`src/rtl/prog_pkg.sv`:
```
// Shared constants, types and helpers for the program-store loader.
package prog_pkg;

    localparam int unsigned P_SIZE  = 6;
    localparam int unsigned I_SIZE  = 24;
    localparam int unsigned INSTR_W = I_SIZE + 1;
    localparam int unsigned BPW     = (INSTR_W + 7) / 8;
    localparam int unsigned WORD_W  = BPW * 8;
    localparam int unsigned DISC_W  = WORD_W - INSTR_W;

    // Bits of the leading byte that fall above the instruction MSB.
    localparam logic [7:0] DISC_MASK = 8'(8'hFF << (8 - DISC_W));

    typedef logic [I_SIZE:0]   instr_t;
    typedef logic [P_SIZE-1:0] addr_t;

    typedef enum logic [1:0] {
        IDLE  = 2'd0,
        RECV  = 2'd1,
        WRITE = 2'd2,
        DONE  = 2'd3
    } loader_state_t;

    function automatic logic first_byte_bad(input logic [7:0] b);
        return (b & DISC_MASK) != 8'h00;
    endfunction

endpackage

```
`src/rtl/prog_loader_word_assembler.sv`:
```
// Big-endian byte-to-instruction shift register with a byte counter.
module word_assembler
    import prog_pkg::*;
(
    input  logic               clock,
    input  logic               reset,
    input  logic               i_clear,
    input  logic               i_shift,
    input  logic [7:0]         i_byte,
    output logic [INSTR_W-1:0] o_word_c,
    output logic               o_first_c,
    output logic               o_full_c
);

    localparam int unsigned CNT_W  = $clog2(BPW);
    localparam int unsigned KEEP_W = INSTR_W - 8;

    // Only the bits that can still reach the instruction are kept.
    logic [KEEP_W-1:0] r_word;
    logic [CNT_W-1:0]  r_cnt;

    assign o_word_c  = {r_word, i_byte};
    assign o_first_c = (r_cnt == '0);
    assign o_full_c  = i_shift && (r_cnt == CNT_W'(BPW - 1));

    always_ff @(posedge clock or posedge reset) begin
        if (reset) begin
            r_word <= '0;
            r_cnt  <= '0;
        end else if (i_clear) begin
            r_word <= '0;
            r_cnt  <= '0;
        end else if (i_shift) begin
            r_word <= o_word_c[KEEP_W-1:0];
            r_cnt  <= o_full_c ? '0 : r_cnt + CNT_W'(1);
        end
    end

endmodule

```
`src/rtl/prog_loader.sv`:
```
// Fills the program store from a host byte stream and holds the CPU until done.
module prog_loader
    import prog_pkg::*;
(
    input  logic               clock,
    input  logic               reset,
    input  logic               start,
    input  logic [P_SIZE:0]    count,
    input  logic [7:0]         rx_data,
    input  logic               rx_valid,
    output logic               rx_ready,
    output logic               wr_en,
    output logic [P_SIZE-1:0]  wr_addr,
    output logic [INSTR_W-1:0] wr_data,
    output logic               cpu_hold,
    output logic               busy,
    output logic               done,
    output logic               err
);

    loader_state_t r_state;
    loader_state_t w_next_state;

    logic               r_rx_ready;
    logic               r_wr_en;
    logic [P_SIZE-1:0]  r_wr_addr;
    logic [INSTR_W-1:0] r_wr_data;
    logic               r_cpu_hold;
    logic               r_busy;
    logic               r_done;
    logic               r_err;
    logic [P_SIZE-1:0]  r_addr;
    logic [P_SIZE:0]    r_words_left;

    logic               w_start_ok;
    logic               w_accept;
    logic [INSTR_W-1:0] w_word;
    logic               w_first;
    logic               w_full;

    assign w_start_ok = start && (r_state == IDLE || r_state == DONE);
    assign w_accept   = rx_valid && r_rx_ready;

    word_assembler u_asm (
        .clock     (clock),
        .reset     (reset),
        .i_clear   (w_start_ok),
        .i_shift   (w_accept),
        .i_byte    (rx_data),
        .o_word_c  (w_word),
        .o_first_c (w_first),
        .o_full_c  (w_full)
    );

    always_ff @(posedge clock or posedge reset) begin
        if (reset) r_state <= IDLE;
        else       r_state <= w_next_state;
    end

    always_comb begin
        w_next_state = r_state;
        case (r_state)
            IDLE, DONE: if (start) w_next_state = (count == '0) ? DONE : RECV;
            RECV:       if (w_full) w_next_state = WRITE;
            WRITE:      w_next_state = (r_words_left == (P_SIZE+1)'(1)) ? DONE : RECV;
            default:    w_next_state = IDLE;
        endcase
    end

    // Datapath, counters and registered status outputs.
    always_ff @(posedge clock or posedge reset) begin
        if (reset) begin
            r_rx_ready   <= 1'b0;
            r_wr_en      <= 1'b0;
            r_wr_addr    <= '0;
            r_wr_data    <= '0;
            r_cpu_hold   <= 1'b1;
            r_busy       <= 1'b0;
            r_done       <= 1'b0;
            r_err        <= 1'b0;
            r_addr       <= '0;
            r_words_left <= '0;
        end else begin
            r_wr_en <= 1'b0;
            case (r_state)
                IDLE, DONE: begin
                    if (start) begin
                        r_err <= 1'b0;
                        if (count == '0) begin
                            r_done     <= 1'b1;
                            r_cpu_hold <= 1'b0;
                            r_busy     <= 1'b0;
                            r_rx_ready <= 1'b0;
                        end else begin
                            r_words_left <= count;
                            r_addr       <= '0;
                            r_done       <= 1'b0;
                            r_busy       <= 1'b1;
                            r_cpu_hold   <= 1'b1;
                            r_rx_ready   <= 1'b1;
                        end
                    end
                end
                RECV: begin
                    if (w_accept && w_first && first_byte_bad(rx_data)) r_err <= 1'b1;
                    if (w_full) begin
                        r_rx_ready <= 1'b0;
                        r_wr_en    <= 1'b1;
                        r_wr_addr  <= r_addr;
                        r_wr_data  <= w_word;
                    end
                end
                WRITE: begin
                    r_addr       <= r_addr + P_SIZE'(1);
                    r_words_left <= r_words_left - (P_SIZE+1)'(1);
                    if (r_words_left == (P_SIZE+1)'(1)) begin
                        r_done     <= 1'b1;
                        r_busy     <= 1'b0;
                        r_cpu_hold <= 1'b0;
                        r_rx_ready <= 1'b0;
                    end else begin
                        r_rx_ready <= 1'b1;
                    end
                end
                default: r_rx_ready <= 1'b0;
            endcase
        end
    end

    assign rx_ready = r_rx_ready;
    assign wr_en    = r_wr_en;
    assign wr_addr  = r_wr_addr;
    assign wr_data  = r_wr_data;
    assign cpu_hold = r_cpu_hold;
    assign busy     = r_busy;
    assign done     = r_done;
    assign err      = r_err;

endmodule

```
`config.mk`:
```
export PLATFORM = asap7
export DESIGN_NAME = prog_loader
export DESIGN_NICKNAME = d
export VERILOG_FILES = /design/src/rtl/prog_pkg.sv /design/src/rtl/prog_loader_word_assembler.sv /design/src/rtl/prog_loader.sv
export SDC_FILE = /design/constraint.sdc
export NUM_CORES = 1
export LEC_CHECK = 0
export BUFFER_PORTS_ARGS = -buffer_cell BUFx2_ASAP7_75t_R
export CELL_PAD_IN_SITES_DETAIL_PLACEMENT = 0
export CELL_PAD_IN_SITES_GLOBAL_PLACEMENT = 1
export CORE_MARGIN = 1
export CORE_UTILIZATION = 46
export CORNER = TC
export CTS_CLUSTER_DIAMETER = 5
export DETAILED_ROUTE_END_ITERATION = 10
export PLACE_DENSITY = 0.79
export SLEW_MARGIN = 15
export SYNTH_ARGS = -nofsm -noshare
export SYNTH_HDL_FRONTEND = slang
export SYNTH_SLANG_ARGS = --single-unit
```
`constraint.sdc`:
```
# times in ps, capacitances in fF
create_clock -name clock -period 400 [get_ports clock]
set_input_delay 80 -clock clock [delete_from_list [all_inputs] [get_ports clock]]
set_output_delay 80 -clock clock [all_outputs]
set_load 2 [all_outputs]
```
==> results of run 1 <==
## final timing paths
kind	from	end	slack (ps)	cells past startpoint
max	rx_ready$_DFFE_PP0P_	wr_addr[4]$_DFFE_PP0P_	86	6
max in group asynchronous	reset	u_asm.r_word[1]$_DFFE_PP0P_	287	3
max reg2reg	rx_ready$_DFFE_PP0P_	wr_addr[4]$_DFFE_PP0P_	86	6
min reg2reg	cpu_hold$_DFFE_PP1P_	cpu_hold$_DFFE_PP1P_	56	1
min in group clock	count[2]	r_words_left[2]$_DFFE_PP0P_	33	2
min	reset	r_addr[2]$_DFFE_PP0P_	22	2
## where the power goes
part | total (uW) | switching [uW] | internal [uW] | leakage, uW
sequential | 398 | 58.7 | 339 | 0.0121
clock | 127 | 71.0 | 56.4 | 0.00169
combinational | 451 | 222 | 229 | 0.0226
## metal layers
| metal | share of wire, % | track usage [%] | wire [um] | up-vias |
|---|---|---|---|---|
| M6 | 0 | 0 | 0 | 0 |
| M7 | 0 | 0 | 0 | - |
| M4 | 10 | 2.50 | 93 | 33 |
| M1 | - | - | - | 1275 |
| M3 | 42 | 13.0 | 379 | 194 |
| M2 | 43 | 19.7 | 384 | 1879 |
| M5 | 3.9 | 3.16 | 35 | 0 |
## Yosys cell counts
master	number
BUFx2	14
TIEHIx1	1
XOR2x2	1
AO221x1	1
OAI21x1	6
OA211x2	19
DFFASRHQNx1	71
AO21x2	1
AO221x2	1
MAJx2	2
AND4x1	4
NAND2x1	27
AND2x2	4
OR4x1	4
AND5x1	1
AOI21x1	2
AOI22x1	3
AO21x1	43
NOR2x1	5
XNOR2x2	1
OA22x2	1
AND2x6	1
OR2x2	3
OR4x2	1
AO32x1	4
OA21x2	36
OR3x1	2
INVx2	3
INVx1	62
AND3x1	4
BUFx3	2
## flip-flops by register name, indices dropped and copies added (netlist names), 2 cells and up
| name | count |
|---|---|
| r_addr | 6 |
| r_state | 2 |
| r_words_left | 7 |
| u_asm.r_cnt | 2 |
| u_asm.r_word | 17 |
| wr_addr | 6 |
| wr_data | 25 |
## metrics by stage
step                setup slack, ps  hold WS (ps)
detailed placement             77.9          57.7
CTS                            86.4          20.1
floorplan                      48.4          55.2
global route                   74.0          15.5
global placement               83.0          57.2
finish                         85.9          21.7
## layout make-up
| cell class | instances | area share [%] |
|---|---|---|
| clock buffers | 14 | 2.30 |
| clock inverters | 2 | 0.247 |
| inverters | 65 | 4.91 |
| multi-input cells | 177 | 30.1 |
| flip-flops and latches | 71 | 45.6 |
| well taps | 74 | 3.65 |
| tie cells | 71 | 5.26 |
| repair buffers | 62 | 7.93 |
## logic make-up after synthesis
logic type,share of synthesized area [%]
adders and majority gates,0.537
other,0.0896
DFF,55.1
AOI/OAI and AO/OA,24.7
buffers and inverters,8.36
xor gates and xnor gates,0.657
and+or+nand+nor,10.6
==> flow_summary_export.csv, run 1 <==
group,metric,value,unit
flow_run,drv_cap,0,
grt,grt_max_degree,35,
yosys,synth_cell_types,31,
route,postRouteAntennaNets,0,
yosys,synth_area_leaders,"DFFASRHQNx1 (55%), AO21x1 (7.7%), OA21x2 (7.5%)",
yosys,ys_seq_elements,71,
layout,fin_util,57.6,%
clocking,cts_setup_buffers,0,
floorplan,core_area,102,sq um
grt,grt_first_pass_wirelength,1490,um
yosys,syn_avg_cell_area,0.148,sq um
clocking,cts_buffers,9,
worst_setup_path,crit_chain,"INVx1, BUFx3, AND3x1, NAND2x1, INVx2, OA21x2",
yosys,yosysWarnings,1,
timing,setup_viol,0,
grt,track_usage,7.68,%
route,via_per_inst,6.31,
worst_setup_path,critPathMaxFanout,23,
timing,fmax,3180,MHz
clocking,clkSlewWorstSetupHoldPaths,34,ps
grt,grt_pass1_vias,3103,
route,drtIter0Drc,108,
layout,drive_above_1_share,33.1,%
layout,final_nets,476,
timing,finalCritPeriodShare,78.5,%
timing,finClkSkew,5.22,ps
layout,fillers,562,
layout,ff_latch_area,26.9,sq um
clocking,cts_hold_buf,0,
placed_design,port_buffers,55,
worst_setup_path,startpoint_type,"flip-flop",
timing,drv_slew,0,
layout,n_antenna_cell,0,
timing,tightest_slew,116,ps
clocking,clkSinkCount,71,
route,vias,3381,
worst_setup_path,crit_arrival,360,ps
route,avgRoutedWirePerCell,1.66,um
timing,max_slew_margin,63.9,%
floorplan,initial_core_util,47.6,%
worst_setup_path,cp.required,446,ps
layout,final_cell_mix,"DFFASRHQNx1 (71), TIEHIx1 (71), BUFx2 (66)",
placed_design,place_area,57.5,sq um
floorplan,io_pins,56,
timing,finalCriticalPeriod,314,ps
placed_design,place_congestion,0.531,
route,drc_errors,0,
clocking,clockBufferDepth,2,
grt,overflow,0,
yosys,synthCells,330,
worst_setup_path,slowest_stage,"DFFASRHQNx1",
yosys,seq_area_frac_synth,55.1,%
worst_setup_path,path_class,"reg -> reg",
timing,fin_setup_tns,0,ps
route,drtPass1Iterations,4,
layout,stdcell_area,59.0,sq um
worst_setup_path,max_stage_delay,70,ps
layout,multiInputGateArea,17.8,sq um
power,p_total,976,uW
worst_setup_path,setup.worst_path.end_class,"flip-flop",
layout,fin_cells,536,
yosys,netlist.area_leader.share,55.1,%
floorplan,die_area,151,sq um
run_status,status,"finished, final reports clean",
clocking,cts-root-buf,"BUFx2",
worst_setup_path,path_buf_inv,3,
timing,finalHoldViolCount,0,
clocking,cts-htree-levels,3,
placed_design,dp_hpwl,650,um
clocking,cts_resized,0,
floorplan,die_y,12.3,um
timing,grt_setup_unrepaired,"no",
placed_design,placed_cells,520,
yosys,synth_top_area_cell,"DFFASRHQNx1",
clocking,cts_tree,"built",
worst_setup_path,crit_family,"buffers and inverters",
power,power.density,16500,nW/um^2
layout,syn2layout_area_growth,20.9,%
worst_hold_path,min_path_type,"in -> async",
route,drt-total-wl,892,um
floorplan,die_w,12.3,um
power,p_leak,0.0364,uW
floorplan,row_count,37,
clocking,clk_latency,63,ps
yosys,synth.cell_area,48.8,sq um
power,peakVddDrop,6.10,mV
No activity file was read; power rests on OpenSTA's default activity.
==> run 2: changes to the inputs <==
==> constraint.sdc (replaced) <==
# times in ps, capacitances in fF
create_clock -name clock -period 320 [get_ports clock]
set_input_delay 64 -clock clock [delete_from_list [all_inputs] [get_ports clock]]
set_output_delay 64 -clock clock [all_outputs]
set_load 2 [all_outputs]
==> flow_summary_export.csv, run 2 (synthesis results as in run 1) <==
group,metric,value,unit
run_status,status,"finished, final reports clean",
worst_setup_path,crit_arrival,351,ps
timing,tightest_slew,160,ps
timing,max_slew_margin,50.1,%
power,power.density,20800,nW/um^2
floorplan,row_count,37,
worst_setup_path,crit_chain,"INVx1, AND2x6, OR3x1, OA211x2",
clocking,cts_tree,"built",
layout,fillers,573,
worst_setup_path,crit_family,"simple AND/OR/NAND/NOR gates",
power,p_seq_share,40.0,%
layout,final_nets,478,
route,drc_errors,0,
flow_run,drv_cap,0,
worst_setup_path,slowest_stage,"DFFASRHQNx1",
floorplan,die_y,12.3,um
grt,grt_first_pass_wirelength,1480,um
worst_setup_path,max_stage_delay,76,ps
layout,fin_cells,538,
worst_setup_path,cp.required,378,ps
clocking,clk_latency,64,ps
power,p_switching,442,uW
route,drtIter0Drc,120,
timing,drv_slew,0,
worst_hold_path,min_path_cells,2,
worst_hold_path,whs_endpoint,"r_words_left[2]$_DFFE_PP0P_",
placed_design,port_buffers,55,
grt,overflow,0,
worst_setup_path,reg2reg_depth,4,
layout,largest_reg_flops,25,
timing,finalCriticalPeriod,293,ps
route,wl_m2,379,um
timing,finClkSkew,6.16,ps
power,p_comb_share,46.0,%
floorplan,die_w,12.3,um
layout,final_cell_mix,"DFFASRHQNx1 (71), TIEHIx1 (71), BUFx2 (66)",
power,peakVddDrop,5.84,mV
placed_design,place_congestion,0.507,
route,postRouteAntennaNets,0,
layout,syn2layout_area_growth,21.6,%
timing,setup_viol,0,
clocking,cts-root-buf,"BUFx2",
clocking,cts_hold_buf,0,
worst_hold_path,min_path_type,"in -> reg",
floorplan,core_area,102,sq um
clocking,clkSinkCount,71,
worst_setup_path,setup.worst_path.end_class,"flip-flop",
power,p_int,795,uW
route,m3_length,420,um
clocking,cts_resized,0,
layout,n_antenna_cell,0,
worst_setup_path,regToRegSetupSlack,27,ps
clocking,clkSlewWorstSetupHoldPaths,34,ps
power,clkPwrFrac,14.0,%
grt,track_usage,7.69,%
power,p_leak,0.0371,uW
floorplan,initial_core_util,47.6,%
timing,grt_setup_unrepaired,"no",
grt,grt_max_degree,72,
timing,fmax,3410,MHz
worst_setup_path,path_buf_inv,1,
power,switching_share,35.7,%
route,dr_wl_m4,86,um
clocking,cts-htree-levels,3,
timing,finalCritPeriodShare,91.5,%
timing,timing.hold.ws,16.5,ps
route,drtPass1Iterations,3,
clocking,cts_setup_buffers,0,
worst_hold_path,min_from,"count[2]",
clocking,cts_buffers,9,
timing,fin_setup_tns,0,ps
clocking,clockBufferDepth,2,
floorplan,io_pins,56,
route,drt-total-wl,923,um
worst_setup_path,crit-reg2reg-launch,"r_state[1]$_DFFE_PP0P_",
layout,fin_util,57.9,%
route,via_per_inst,6.41,
floorplan,die_area,151,sq um
placed_design,placed_cells,522,
route,vias,3448,
worst_setup_path,reg2reg_to,"u_asm.r_word[16]$_DFFE_PP0P_",
worst_setup_path,critPathMaxFanout,20,
grt,grt_pass1_vias,3097,
route,avgRoutedWirePerCell,1.72,um
worst_setup_path,path_class,"reg -> reg",
placed_design,dp_hpwl,643,um
worst_setup_path,startpoint_type,"flip-flop",
timing,finalHoldViolCount,0,
layout,drive_above_1_share,33.4,%
-- run 2: cell count changes in the layout (fill, tap and decap cells not counted) --
| cell | previous run | this run |
|---|---|---|
| INVx4 | 0 | 1 |
| BUFx10 | 1 | 2 |
| BUFx3 | 6 | 8 |
| INVx3 | 2 | 0 |
-- run 2: metrics by stage --
stage | area (sq um) | worst slack (ps) | power, uW
6_report | 59.4 | 27.1 | 1240
5_1_grt | 59.4 | 18.0 | 1290
4_1_cts | 59.4 | 28.9 | 1240
3_5_place_dp | 57.7 | 18.7 | 1080
3_3_place_gp | 57.7 | 24.3 | 1070
2_1_floorplan | 51.9 | 50.9 | 949
-- run 2: final cells by class --
| type | count | area [sq um] | share of cell area (%) |
|---|---|---|---|
| multi-input cells | 177 | 17.8 | 30.0 |
| clock inverters | 1 | 0.0875 | 0.147 |
| inverters | 65 | 2.90 | 4.89 |
| well taps | 74 | 2.16 | 3.63 |
| clock buffers | 15 | 1.56 | 2.63 |
| repair buffers | 64 | 4.86 | 8.18 |
| flip-flops and latches | 71 | 26.9 | 45.3 |
| tie cells | 71 | 3.11 | 5.23 |
-- run 2: routing by layer --
metal  share of wire (%)  global-route usage (%)
M3                    46                    14.2
M6                     0                       0
M2                    41                    18.1
M7                     0                       0
M5                   3.9                    3.30
M4                   9.3                    2.50
-- run 2: worst reg2reg max path, stage by stage, from the launching register on --
cell	delay (ps)
DFFASRHQNx1	76
INVx1	38
AND2x6	42
OR3x1	69
OA211x2	65
-- run 2: power by group through the flow --
| stage | Clock, uW | Combinational (uW) | Sequential (uW) |
|---|---|---|---|
| 2_1_floorplan | 0 | 459 | 490 |
| 3_3_place_gp | 0 | 566 | 502 |
| 3_5_place_dp | 0 | 571 | 504 |
| 4_1_cts | 174 | 574 | 495 |
| 5_1_grt | 183 | 601 | 501 |
| 6_report | 173 | 569 | 495 |
-- run 2: worst max-delay path by stage --
stage / from / end / cells after the start
3_3_place_gp: count[6] / r_words_left[4]$_DFFE_PP0P_ / 6
6_report: r_state[1]$_DFFE_PP0P_ / u_asm.r_word[16]$_DFFE_PP0P_ / 4
2_1_floorplan: count[6] / r_words_left[4]$_DFFE_PP0P_ / 5
5_1_grt: r_state[1]$_DFFE_PP0P_ / u_asm.r_word[12]$_DFFE_PP0P_ / 4
4_1_cts: r_state[1]$_DFFE_PP0P_ / u_asm.r_word[12]$_DFFE_PP0P_ / 4
3_5_place_dp: count[6] / r_words_left[4]$_DFFE_PP0P_ / 6
==> run 3: changes to the inputs <==
--- a/config.mk
+++ b/config.mk
@@ -8,12 +8,13 @@
 export BUFFER_PORTS_ARGS = -buffer_cell BUFx2_ASAP7_75t_R
 export CELL_PAD_IN_SITES_DETAIL_PLACEMENT = 0
 export CELL_PAD_IN_SITES_GLOBAL_PLACEMENT = 1
+export CORE_ASPECT_RATIO = 1.4
 export CORE_MARGIN = 1
-export CORE_UTILIZATION = 46
+export CORE_UTILIZATION = 35
 export CORNER = TC
 export CTS_CLUSTER_DIAMETER = 5
 export DETAILED_ROUTE_END_ITERATION = 10
-export PLACE_DENSITY = 0.79
+export PLACE_DENSITY = 0.63
 export SLEW_MARGIN = 15
 export SYNTH_ARGS = -nofsm -noshare
 export SYNTH_HDL_FRONTEND = slang
==> flow_summary_export.csv, run 3 (synthesis results as in run 1) <==
group,metric,value,unit
worst_setup_path,crit_arrival,351,ps
layout,drive_above_1_share,33.4,%
clocking,clkSlewWorstSetupHoldPaths,22,ps
floorplan,core_area,137,sq um
route,via_per_inst,5.84,
grt,grt_max_degree,72,
timing,finClkSkew,4.54,ps
timing,grt_setup_unrepaired,"no",
route,wl_m2,366,um
floorplan,row_count,51,
worst_setup_path,crit_chain,"INVx1, AND2x6, OR3x1, OA211x2",
worst_hold_path,min_path_type,"in -> reg",
worst_setup_path,path_class,"reg -> reg",
timing,fmax,3390,MHz
route,m3_length,507,um
layout,syn2layout_area_growth,23.9,%
worst_setup_path,setup.worst_path.end_class,"flip-flop",
placed_design,dp_hpwl,691,um
grt,grtUsagem2,13.5,%
worst_setup_path,crit_family,"simple AND/OR/NAND/NOR gates",
layout,fin_util,44.2,%
timing,timing.hold.ws,23.0,ps
worst_setup_path,crit-reg2reg-launch,"r_state[1]$_DFFE_PP0P_",
floorplan,io_pins,56,
power,power.density,20900,nW/um^2
flow_run,drv_cap,0,
timing,tightest_slew,140,ps
timing,finalHoldViolCount,0,
layout,n_antenna_cell,0,
timing,max_slew_margin,56.4,%
floorplan,die_y,16.0,um
grt,grt_use_m4,1.92,%
route,drtPass1Iterations,4,
worst_setup_path,slowest_stage,"DFFASRHQNx1",
worst_setup_path,startpoint_type,"flip-flop",
clocking,clockBufferDepth,2,
worst_setup_path,cp-startpoint,"r_state[1]$_DFFE_PP0P_",
timing,finalCriticalPeriod,295,ps
route,vias,3305,
clocking,cts_buffers,9,
worst_setup_path,cp.depth,4,
worst_setup_path,reg2reg_depth,4,
timing,finalCritPeriodShare,92.2,%
grt,track_usage,6.42,%
placed_design,place_congestion,0.523,
timing,setup_viol,0,
layout,fillers,728,
route,avgRoutedWirePerCell,1.72,um
grt,use_m3,13.4,%
power,peakVddDrop,4.99,mV
worst_hold_path,min_path_cells,2,
worst_setup_path,cp.required,375,ps
timing,drv_slew,0,
grt,grt_pass1_vias,3187,
clocking,cts_hold_buf,0,
floorplan,initial_core_util,35.7,%
clocking,clk_latency,62,ps
placed_design,port_buffers,55,
timing,fin_setup_tns,0,ps
clocking,cts_tree,"built",
clocking,cts_resized,0,
worst_setup_path,critPathMaxFanout,20,
clocking,clkSinkCount,71,
route,drt-total-wl,971,um
run_status,status,"finished, final reports clean",
worst_setup_path,max_stage_delay,73,ps
clocking,cts-root-buf,"BUFx4",
grt,grt_first_pass_wirelength,1600,um
route,dr_wl_m4,54,um
worst_setup_path,crit_end,"u_asm.r_word[14]$_DFFE_PP0P_",
floorplan,die_w,12.0,um
power,p_leak,0.0377,uW
power,p_total,1260,uW
worst_setup_path,regToRegSetupSlack,25,ps
layout,largest_reg_flops,25,
route,drtIter0Drc,98,
clocking,cts-htree-levels,3,
worst_setup_path,reg2reg_to,"u_asm.r_word[14]$_DFFE_PP0P_",
layout,final_cell_mix,"DFFASRHQNx1 (71), TIEHIx1 (71), INVx1 (61)",
route,drc_errors,0,
grt,top_usage_layer,"M2",
grt,overflow,0,
layout,final_nets,479,
floorplan,die_area,191,sq um
worst_setup_path,path_buf_inv,1,
route,postRouteAntennaNets,0,
clocking,cts_setup_buffers,0,
==> run 3: changes by cell type in the layout (fill, tap and decap cells not counted) <==
cell,previous run,this run
BUFx10,2,3
BUFx2,66,56
BUFx3,8,9
BUFx8,2,1
BUFx4,0,9
==> run 3: worst min-delay path by stage <==
stage,startpoint,endpoint,slack [ps]
finish,count[6],r_words_left[6]$_DFFE_PP0P_,23
global route,count[6],r_words_left[6]$_DFFE_PP0P_,19
CTS,count[2],r_words_left[2]$_DFFE_PP0P_,22
detailed placement,cpu_hold$_DFFE_PP1P_,cpu_hold$_DFFE_PP1P_,57
global placement,cpu_hold$_DFFE_PP1P_,cpu_hold$_DFFE_PP1P_,57
floorplan,busy$_DFFE_PP0P_,busy$_DFFE_PP0P_,55
==> run 3: final cells by class <==
class	count	area [sq um]	area share [%]
clock inverters	1	0.0875	0.145
tie cells	71	3.11	5.13
clock buffers	14	1.78	2.94
inverters	65	2.90	4.80
well taps	102	2.97	4.92
repair buffers	65	4.94	8.17
multi-input cells	177	17.8	29.4
flip-flops and latches	71	26.9	44.5
==> run 3: layer usage <==
layer | part of all wire [%] | up-vias
M7 | 0 | -
M6 | 0 | 0
M5 | 4.3 | 0
M4 | 5.6 | 52
M3 | 52 | 134
M2 | 38 | 1839
M1 | - | 1280
==> run 3: power by group <==
part	internal [uW]	switching (uW)	total, uW
sequential	425	68.5	493
clock	104	89.8	194
combinational	291	284	575
total	820	442	1260
==> run 3: through the flow <==
stage          std cells  setup WS [ps]  instance area (sq um)
2_1_floorplan        400           50.9                   51.9
3_3_place_gp         551           21.5                   58.6
3_5_place_dp         551           16.3                   58.6
4_1_cts              566           26.9                   60.5
5_1_grt              566           13.2                   60.5
6_report             566           24.9                   60.5
